$ cat config.mk
export PLATFORM = ihp-sg13g2
export DESIGN_NAME = program_loader
export DESIGN_NICKNAME = d
export VERILOG_FILES = /design/src/rtl/program_loader_pkg.sv /design/src/rtl/program_loader.sv
export SDC_FILE = /design/constraint.sdc
export NUM_CORES = 1
export LEC_CHECK = 0
export BUFFER_PORTS_ARGS = -buffer_cell sg13g2_buf_2
export CAP_MARGIN = 15
export CORE_MARGIN = 24
export CORE_UTILIZATION = 58
export DETAILED_ROUTE_END_ITERATION = 10
export PLACE_DENSITY = 0.82
export SYNTH_ARGS = -nofsm -noshare
export SYNTH_HDL_FRONTEND = slang
export SYNTH_SLANG_ARGS = --single-unit
$ cat constraint.sdc
create_clock -name clk -period 1.3 [get_ports clk]
set_input_delay 0.195 -clock clk [delete_from_list [all_inputs] [get_ports clk]]
set_output_delay 0.195 -clock clk [all_outputs]
set_load 0.03 [all_outputs]
$ cat src/rtl/program_loader_pkg.sv
// Shared definitions for the boot-time program loader: FSM encoding, byte-lane
// layout of instruction words and the default memory address width.
package program_loader_pkg;

    localparam int unsigned ADDR_W_DEFAULT = 8;
    localparam int unsigned LANE_W         = 8;
    localparam int unsigned LANES          = 4;
    localparam logic [1:0]  LANE_FIRST     = 2'd0;
    localparam logic [1:0]  LANE_LAST      = 2'd3;

    typedef enum logic [2:0] {
        StIdle,
        StData,
        StCheck,
        StRun,
        StErr
    } state_e;

    // Little-endian placement: lane 0 occupies bits 7:0.
    function automatic logic [31:0] place_lane(input logic [31:0] word,
                                               input logic [1:0]  lane,
                                               input logic [7:0]  data);
        logic [31:0] result;
        result = word;
        result[lane*LANE_W +: LANE_W] = data;
        return result;
    endfunction

endpackage

$ cat src/rtl/program_loader.sv
// Byte-stream program loader: count byte, little-endian words, XOR checksum.
// Writes words into an external instruction memory and releases the core on success.
module program_loader
    import program_loader_pkg::*;
#(
    parameter int unsigned ADDR_W = ADDR_W_DEFAULT
) (
    input  logic              clk,
    input  logic              reset,
    input  logic              in_valid,
    input  logic [7:0]        in_data,
    output logic              in_ready,
    output logic              mem_we,
    output logic [ADDR_W-1:0] mem_addr,
    output logic [31:0]       mem_wdata,
    output logic              cpu_reset,
    output logic              done,
    output logic              err
);

    state_e              r_state;
    state_e              w_state_next;

    logic [ADDR_W-1:0]   r_count;
    logic [ADDR_W-1:0]   r_word_idx;
    logic [1:0]          r_byte_idx;
    logic [7:0]          r_xor;
    logic [23:0]         r_asm;
    logic                r_mem_we;
    logic [ADDR_W-1:0]   r_mem_addr;
    logic [31:0]         r_mem_wdata;

    logic                w_accept;
    logic                w_word_done;
    logic                w_last_word;
    logic [31:0]         w_word;

    assign w_accept    = in_valid & in_ready;
    assign w_word_done = (r_byte_idx == LANE_LAST);
    // A count of 0 wraps to all-ones here, which selects the full 2**ADDR_W words.
    assign w_last_word = (r_word_idx == (r_count - ADDR_W'(1)));
    assign w_word      = place_lane({8'h00, r_asm}, r_byte_idx, in_data);

    always_ff @(posedge clk) begin
        if (reset) begin
            r_state <= StIdle;
        end else begin
            r_state <= w_state_next;
        end
    end

    always_comb begin
        w_state_next = r_state;
        in_ready     = 1'b0;
        cpu_reset    = 1'b1;
        done         = 1'b0;
        err          = 1'b0;
        unique case (r_state)
            StIdle: begin
                in_ready = 1'b1;
                if (w_accept) begin
                    w_state_next = StData;
                end
            end
            StData: begin
                in_ready = 1'b1;
                if (w_accept && w_word_done && w_last_word) begin
                    w_state_next = StCheck;
                end
            end
            StCheck: begin
                in_ready = 1'b1;
                if (w_accept) begin
                    w_state_next = (in_data == r_xor) ? StRun : StErr;
                end
            end
            StRun: begin
                cpu_reset = 1'b0;
                done      = 1'b1;
            end
            StErr: begin
                err = 1'b1;
            end
            default: begin
                w_state_next = StIdle;
            end
        endcase
    end

    always_ff @(posedge clk) begin
        if (reset) begin
            r_count     <= '0;
            r_word_idx  <= '0;
            r_byte_idx  <= LANE_FIRST;
            r_xor       <= '0;
            r_asm       <= '0;
            r_mem_we    <= 1'b0;
            r_mem_addr  <= '0;
            r_mem_wdata <= '0;
        end else begin
            r_mem_we <= 1'b0;
            if (w_accept) begin
                case (r_state)
                    StIdle: begin
                        r_count    <= ADDR_W'(in_data);
                        r_word_idx <= '0;
                        r_byte_idx <= LANE_FIRST;
                        r_xor      <= '0;
                    end
                    StData: begin
                        r_asm      <= w_word[23:0];
                        r_xor      <= r_xor ^ in_data;
                        r_byte_idx <= r_byte_idx + 2'd1;
                        if (w_word_done) begin
                            // Address/data only move on the edge that raises the strobe.
                            r_mem_we    <= 1'b1;
                            r_mem_addr  <= r_word_idx;
                            r_mem_wdata <= w_word;
                            r_word_idx  <= r_word_idx + ADDR_W'(1);
                        end
                    end
                    default: begin
                    end
                endcase
            end
        end
    end

    assign mem_we    = r_mem_we;
    assign mem_addr  = r_mem_addr;
    assign mem_wdata = r_mem_wdata;

endmodule
==> metrics.md, run 1 <==
| Metric | Value |
|---|---|
| Chip height | `169 um` |
| Net count, final | `709` |
| Clock share of power | `27.5%` |
| Slew Limit Fails | `0` |
| Final core occ | `71.0%` |
| Relative slew slack | `89.4%` |
| Worst clock skew | `0.00689 ns` |
| Setup crit end kind | `register` |
| Worst hold slack | `0.156 ns` |
| Ports | `56` |
| DR pass1 iterations | `4` |
| Arr. time, crit path | `1.45 ns` |
| Starting Density | `60.1%` |
| Final HPWL DP | `12.1 mm` |
| Total wire length | `15.9 mm` |
| Metal4 usage | `0%` |
| Seq cells post-synth | `94` |
| Filler cells | `659` |
| Tap Cells | `0` |
| Gate power share | `5.1%` |
| Min Tclk post-route | `1.25 ns` |
| Max-fanout violation count | `1` |
| Critical Path Fanout Max | `5` |
| CTS Buffer Depth | `2` |
| Pin count of the biggest net entering global routing | `17` |
| Vias in the first global route | `3,868` |
| Placed cell area | `9570 sq um` |
| Psw | `0.928 mW` |
| PortBufs | `55` |
| Sequential Power Share | `67.4%` |
| CTS Sinks | `94` |
| Sw Ratio | `15.6%` |
| Period utilization | `96.2%` |
| Sequential fraction of the synthesis area | `54.1%` |
| Root buf cell | `buf_4` |
| Die W | `169 um` |
| RSZ-0062 raised after global routing | `yes` |
| Top cell type's share of synthesized area | `54.1%` |
| Leakage Power | `305 nW` |
| DR WL/cell | `22.8 um` |
| Synth area leaders | `dfrbpq_1, nand2_1, a21oi_1, xnor2_1, buf_1` |
| GR Layer Usage Metal3 | `11.4%` |
| Placed Cells | `672` |
| CTS Buf Count | `17` |
| Antenna Cells | `0` |
| VDD IR max | `10.4 mV` |
| Synth Warn # | `1` |
| Outcome | `complete, but fails checks` |
| Drt via density | `5.58` |
| Final setup viols | `0` |
| Fmax | `800 MHz` |
| Final worst slack | `0.0497 ns` |
| Metal2 usage | `20.1%` |
| Via count | `3,894` |
| Share of cells above drive strength 1 | `14.2%` |
| Most Crowded Layer GR | `Metal2` |
| Final Hold Viols | `0` |
| Power density over cell area | `589 nW/um^2` |
| Critical Path RT | `1.50 ns` |
| Hold Path Class | `in2reg` |
| Transition time of the tightest slew-check pin | `0.267 ns` |
| Mapped Area | `8510 sq um` |
| First-pass GRT wire length | `25.0 mm` |
| Area growth syn-to-layout | `18.2%` |
| All-layer global routing usage | `7.64%` |
| Commonest register cell after synthesis | `dfrbpq_1` |
| Core Box Area | `14,200 sq um` |
| Synth unique cells | `34` |
| Finished Cell Area | `10,100 sq um` |
| CTS tree | `done` |
| Final cell count without fillers | `698` |
| Startpoint type of the worst setup path | `register` |
| Cell taking the most area after synthesis | `dfrbpq_1` |
| H-tree depth | `4` |
| Initial DRC Count | `224` |
| Post-Syn Area per Cell | `16.4 sq um` |
| Drc violations | `0` |
| Placer Congestion | `0.501` |
| Initial antenna violation count | `0` |
| Post-synth top cells | `nand2_1, dfrbpq_1, a21oi_1` |
| Kind of critical path | `reg2reg` |
| Die area | `28,600 sq um` |
| Pint | `5.00 mW` |
| Routed Antenna Nets | `0` |
| Reg clk slew, reported paths | `0.04 ns` |
| Worst-skew pair later-pin latency | `0.34 ns` |
| Gate Count Post-Synth | `520` |
| Cell Rows | `31` |
| Total gr overflow | `0` |
| Failing checks | `max-fanout violations` |
| Pre-CTS WS | `0.0137 ns` |
| Most frequent cell after synthesis | `nand2_1` |
| Total of max-cap violations | `0` |
==> sequential cells by signal (all words and copies together), names as in the netlist <==
signal,count
r_word_idx,8
r_xor,8
mem_we,1
r_count,8
r_byte_idx,2
r_state,3
mem_wdata,32
r_asm,24
mem_addr,8
==> power by group through the flow <==
stage	Sequential (mW)	Combinational (mW)	Clock, mW
4_1_cts	3.99	0.286	1.66
5_1_grt	4.00	0.336	1.78
2_1_floorplan	4.02	0.239	0
3_5_place_dp	4.03	0.282	0
6_report	4.00	0.304	1.63
3_3_place_gp	4.03	0.272	0
==> layout by cell type, fill, tap and decap left out, types with 2 or more instances in the layout <==
| cell type | count |
|---|---|
| nand4_1 | 7 |
| nor2b_1 | 5 |
| a21oi_1 | 86 |
| buf_1 | 49 |
| nor3_1 | 3 |
| a221oi_1 | 3 |
| nand3_1 | 5 |
| buf_4 | 4 |
| nor4_2 | 2 |
| mux2_1 | 4 |
| dfrbpq_2 | 3 |
| tiehi | 94 |
| nand2b_1 | 6 |
| buf_8 | 18 |
| and2_1 | 7 |
| buf_2 | 63 |
| nand2b_2 | 2 |
| nor2_1 | 21 |
| o21ai_1 | 14 |
| or3_1 | 3 |
| nor3_2 | 2 |
| xor2_1 | 4 |
| dfrbpq_1 | 91 |
| nand3b_1 | 10 |
| nand2_1 | 150 |
| a21o_1 | 2 |
| xnor2_1 | 14 |
| inv_1 | 11 |
| nor4_1 | 4 |
| or2_1 | 3 |
==> worst max-delay path, cell delays in order, from the launching register on <==
cell and delay [ns]:
dfrbpq_2 0.20, buf_2 0.09, nor4_2 0.20, nand4_1 0.16, nand3b_1 0.09, nand4_1 0.18, buf_1 0.11, o21ai_1 0.09
==> final timing paths <==
kind,startpoint,to,slack [ns],cells past startpoint
max,r_count[1],r_state[1],0.05,7
min,reset,r_state[1],0.16,4
max reg2reg,r_count[1],r_state[1],0.05,7
min reg2reg,r_asm[10],mem_wdata[10],0.29,2
==> logic make-up after synthesis <==
group,share of synthesized area [%]
DFF,54.1
xor gates and xnor gates,3.07
other,0.0853
buffers and inverters,7.27
muxes,0.853
AOI/OAI and AO/OA,11.6
and+or+nand+nor,23.0
==> cell type report <==
type	instances	area [sq um]	share of cell area [%]
sequential	94	4610	45.8
timing repair buffer	117	1020	10.1
clock inverter	2	10.9	0.108
clock buffer	17	392	3.89
multi-input combinational	364	3300	32.8
tie	94	682	6.78
inverter	10	56.2	0.559
==> metal layers <==
metal / vias to the layer above / wire (um)
Metal3: 108 / 6580
Metal2: 1742 / 8870
Metal5: - / 0
Metal4: 0 / 463
Metal1: 2044 / -
==> timing repair <==
action | 4_1_cts | 5_1_grt
resized for setup | 0 | 12
pin swaps | 0 | 6
hold buffers | 0 | 0
setup buffers | 2 | 5
setup endpoints to repair | 2 | 62
==> through the flow <==
step	setup TNS (ns)	total power, mW
final	0	5.93
after global routing	-0.137	6.11
after floorplan	0	4.26
after CTS	0	5.94
after global placement	0	4.30
after detailed placement	0	4.32
Power figures use the tool's default switching activity.
==> run 2, diff against run 1 <==
- CORE_MARGIN: 24 -> default
==> run 2 against run 1 <==
Net effect:
- the run still ends with max-fanout violations unresolved
- fmax increased by 1.1%
- die area is 15% lower
- via count is 0.39% lower
- first-iteration DRC count increased by 16%
- clock skew decreased by 0.0025 ns
- count of clock-buffer cells in the layout stayed put
- power about the same
- cell count down 1.4%
- critical endpoint unchanged
==> metrics.md, run 2 (synthesis gave the netlist of run 1 again) <==
| Metric | Value |
|---|---|
| Outcome | `complete, but fails checks` |
| Failing checks | `max-fanout violations` |
| Cell Rows | `31` |
| Hold Path Class | `in2reg` |
| Area occupied by multi-input gates | `3320 sq um` |
| CTS Buf Count | `17` |
| Reg2Reg Capture Point | `r_state[1]` |
| Startpoint type of the worst setup path | `register` |
| Total wire length | `15.5 mm` |
| Hold buffers post-CTS | `0` |
| Ports | `56` |
| Sw Ratio | `15.7%` |
| Area growth syn-to-layout | `17.6%` |
| Chip height | `156 um` |
| Reg clk slew, reported paths | `0.04 ns` |
| Vias in the first global route | `3,891` |
| H-tree depth | `4` |
| Starting Density | `60.3%` |
| Worst r2r src | `r_count[1]` |
| First-pass GRT wire length | `24.9 mm` |
| Setup crit end kind | `register` |
| Total gr overflow | `0` |
| Min Tclk post-route | `1.24 ns` |
| Wl on Metal2 | `8.31 mm` |
| CTS Sinks | `94` |
| CTS tree | `done` |
| Net count, final | `699` |
| Arr. time, crit path | `1.44 ns` |
| Share of cells above drive strength 1 | `14.2%` |
| Filler cells | `658` |
| Seq. cell area | `4610 sq um` |
| WL Metal3 | `6.30 mm` |
| Most common cell after layout, fill and taps aside | `nand2_1` |
| Worst Hold Path EP | `r_xor[4]` |
| Drc violations | `0` |
| Die W | `156 um` |
| Final worst slack | `0.0632 ns` |
| Antenna Cells | `0` |
| Metal4 Wirelength | `792 um` |
| Initial antenna violation count | `0` |
| DR pass1 iterations | `4` |
| Total of max-cap violations | `0` |
| Core Box Area | `14,100 sq um` |
| Leakage Power | `306 nW` |
| Fmax | `809 MHz` |
| Power, Total | `5.93 mW` |
| Worst R2R Path Depth | `7` |
| Worst clock skew | `0.00436 ns` |
| All-layer global routing usage | `8.94%` |
| Pin count of the biggest net entering global routing | `17` |
| Worst-skew pair later-pin latency | `0.34 ns` |
| Clock share of power | `27.6%` |
| Drt via density | `5.64` |
| Slew Limit Fails | `0` |
| Pint | `5.00 mW` |
| Number of flip-flops in the largest register | `32` |
| VDD IR max | `9.61 mV` |
| Critical Path Max Stage Delay | `0.19 ns` |
| Final HPWL DP | `12.0 mm` |
| Final core occ | `70.9%` |
| Psw | `0.930 mW` |
| Max-fanout violation count | `1` |
| Initial DRC Count | `260` |
| Transition time of the tightest slew-check pin | `0.380 ns` |
| Tap Cells | `0` |
| Period utilization | `95.1%` |
| Placer Congestion | `0.473` |
| Critical path's most frequent cell | `buf_1` |
| Gate power share | `5.1%` |
| Hold Startpoint | `reset` |
| Root buf cell | `buf_4` |
| Critical-path top delay cell | `dfrbpq_1` |
| Routed Antenna Nets | `0` |
| Hold Path Depth | `2` |
| Crit path buffers/inverters | `2` |
| Critical Path RT | `1.50 ns` |
| Family with the most delay on the worst path | `simple AND/OR/NAND/NOR gates` |
| CTS Buffer Depth | `2` |
| Power density over cell area | `593 nW/um^2` |
| Via count | `3,879` |
| Most frequent cells in the layout | `nand2_1, tiehi, dfrbpq_1` |
| Kind of critical path | `reg2reg` |
| Final Hold Viols | `0` |
| PortBufs | `55` |
| Final setup viols | `0` |
| CP Cell Sequence | `buf_1, xnor2_1, mux2_1, nor3_1, nand4_1, buf_1, o21ai_1` |
| Die area | `24,400 sq um` |
| Sequential Power Share | `67.2%` |
| Setup TNS | `0 ns` |
| DR WL/cell | `22.5 um` |
| Critical Path Fanout Max | `4` |
| R2r setup slk | `0.06 ns` |
| Relative slew slack | `84.8%` |
| Pre-CTS WS | `0.000765 ns` |
## run 2: cell types whose count changed in the layout (fill, tap and decap cells not counted), moves of 2 or more
cell    change
nor4_1      -2
buf_2       -2
buf_1       -8
nor4_2      +2
## run 2: power groups by stage
stage                     Clock, mW  Combinational (mW)  Sequential, mW
after floorplan                   0               0.239            4.02
after global placement            0               0.273            4.03
after detailed placement          0               0.284            4.03
after CTS                      1.67               0.287            3.99
after global routing           1.78               0.337            3.99
final                          1.64               0.304            3.99
## run 2: final cells by class
type,instances,share of cell area [%]
tie,94,6.82
multi-input combinational,364,33.2
clock buffer,17,3.92
sequential,94,46.0
timing repair buffer,107,9.41
inverter,10,0.544
clock inverter,2,0.109
## run 2: worst max-delay path by stage
stage / endpoint / depth (start not counted) / slack (ns) / from
final: r_state[1] / 7 / 0.06 / r_count[1]
after global routing: r_state[2] / 6 / -0.04 / r_count[1]
after CTS: r_state[2] / 5 / 0.01 / r_count[0]
after detailed placement: r_state[2] / 5 / 0.0008 / r_count[0]
after global placement: r_state[2] / 5 / 0.11 / r_count[0]
after floorplan: r_state[2] / 6 / 0.09 / r_state[1]
## run 2: timing repair
action,in CTS,in global routing
setup buffers,0,1
endpoints found under the setup margin,3,34
pin swaps,2,0
resized for setup,2,14
## run 2: metrics by stage
stage | hold WS, ns | area, sq um | cells
floorplan | 0.273 | 9190 | 613
global placement | 0.284 | 9530 | 668
detailed placement | 0.284 | 9530 | 668
CTS | 0.0297 | 9930 | 687
global route | 0.0118 | 10000 | 688
finish | 0.0422 | 10000 | 688
## run 2: routing by layer
metal / GRT usage [%] / part of all wire [%] / vias up
Metal1: - / - / 2025
Metal2: 23.7 / 54 / 1727
Metal3: 13.1 / 41 / 122
Metal4: 0.225 / 5.1 / 5
Metal5: 0 / 0.37 / -
==> run 3, diff against run 2 <==
- CORE_MARGIN: default -> 20
- CTS_CLUSTER_SIZE: default -> 5
==> run 3 against run 2 <==
Net effect:
- the run still ends with max-fanout violations unresolved
- global-route usage down 0.54 points
- die area grew 6.5%
- sequential power about the same
- register-to-register slack is essentially flat
- via count rose by 1.5%
- critical path type unchanged
- clock power about the same
==> metrics.md, run 3 (synthesis gave the netlist of run 1 again) <==
| Metric | Value |
|---|---|
| Outcome | `complete, but fails checks` |
| Failing checks | `max-fanout violations` |
| Critical Path Fanout Max | `5` |
| Chip height | `161 um` |
| Period utilization | `95.3%` |
| Pin count of the biggest net entering global routing | `17` |
| DR WL/cell | `22.8 um` |
| Min Tclk post-route | `1.24 ns` |
| Power density over cell area | `588 nW/um^2` |
| Leakage Power | `307 nW` |
| Worst-skew pair later-pin latency | `0.34 ns` |
| CTS Sinks | `94` |
| Starting Density | `60.1%` |
| Initial antenna violation count | `0` |
| Slew Limit Fails | `0` |
| Placer Congestion | `0.498` |
| Hold Path Depth | `3` |
| Fmax | `807 MHz` |
| Transition time of the tightest slew-check pin | `0.367 ns` |
| Hold buffers post-CTS | `0` |
| Worst R2R Path Depth | `8` |
| Startpoint type of the worst setup path | `register` |
| Max-fanout violation count | `1` |
| Net count, final | `709` |
| Setup crit end kind | `register` |
| Tap Cells | `0` |
| Relative slew slack | `85.4%` |
| Final setup viols | `0` |
| Hold Path Class | `in2reg` |
| Die area | `26,000 sq um` |
| Die W | `161 um` |
| Total wire length | `15.9 mm` |
| Routed Antenna Nets | `0` |
| Power, Total | `5.92 mW` |
| RSZ-0062 raised after global routing | `yes` |
| Total of max-cap violations | `0` |
| Initial DRC Count | `215` |
| Area growth syn-to-layout | `18.4%` |
| Vias in the first global route | `3,947` |
| Share of cells above drive strength 1 | `14.6%` |
| Reg clk slew, reported paths | `0.04 ns` |
| Final HPWL DP | `12.3 mm` |
| Root buf cell | `buf_4` |
| Filler cells | `655` |
| Most frequent cells in the layout | `nand2_1, tiehi, dfrbpq_1` |
| All-layer global routing usage | `8.40%` |
| DR pass1 iterations | `5` |
| Ports | `56` |
| CTS Buffer Depth | `2` |
| Kind of critical path | `reg2reg` |
| Worst hold slack | `0.119 ns` |
| Drc violations | `0` |
| Critical Path RT | `1.52 ns` |
| Arr. time, crit path | `1.46 ns` |
| VDD IR max | `8.91 mV` |
| Core Box Area | `14,200 sq um` |
| Worst clock skew | `0.00997 ns` |
| H-tree depth | `4` |
| Via count | `3,937` |
| Total gr overflow | `0` |
| PortBufs | `55` |
| First-pass GRT wire length | `25.2 mm` |
| Cell Rows | `31` |
| Drt via density | `5.64` |
| CTS tree | `done` |
| Final Hold Viols | `0` |
| CTS Buf Count | `17` |
| Antenna Cells | `0` |
| Number of flip-flops in the largest register | `32` |
| Most common cell after layout, fill and taps aside | `nand2_1` |
## run 3: routing by layer
metal   global-route usage [%]  vias to the layer above  routed length [um]
Metal1                       -                     2047                   -
Metal2                    22.5                     1749                8720
Metal3                    11.9                      139                6330
Metal4                   0.631                        2                 850
Metal5                       0                        -                   3
## run 3: power breakdown
group	switching, mW	internal [mW]	total, mW
Combinational	0.201	0.104	0.305
Clock	0.687	0.932	1.62
Sequential	0.0291	3.97	4.00
## run 3: final cells by class
cell class	instances	area (sq um)	area share (%)
flip-flops and latches	94	4610	45.8
multi-input cells	364	3320	33.0
repair buffers	117	1000	9.96
tie cells	94	682	6.77
clock buffers	17	392	3.89
inverters	10	54.4	0.540
clock inverters	2	10.9	0.108
## run 3: final timing paths
kind,start,slack [ns],endpoint
max,r_count[0],0.06,r_state[0]
min,reset,0.12,r_word_idx[0]
max reg2reg,r_count[0],0.06,r_state[0]
min reg2reg,r_asm[10],0.29,mem_wdata[10]
## run 3: timing repair
action	CTS	global route
setup buffers	2	2
endpoints found under the setup margin	1	62
resized for setup	0	16
pin swaps	2	10
## run 3: per-stage QoR
step	area [sq um]	util, %	instances	setup WS [ns]	TNS (ns)
after floorplan	9190	-	613	0.0910	0
after global placement	9590	67.6	675	0.0899	0
after detailed placement	9590	67.6	675	-0.0347	-0.0347
after CTS	10000	70.6	696	0.0272	0
after global routing	10100	71.1	698	-0.00830	-0.0198
final	10100	71.1	698	0.0614	0
## run 3: worst max-delay path, cell delays in order, from the launching register on
cell	delay, ns
dfrbpq_2	0.20
buf_2	0.09
nor4_2	0.19
buf_1	0.14
a221oi_1	0.09
or3_1	0.16
nand4_1	0.07
buf_1	0.10
a21o_1	0.10
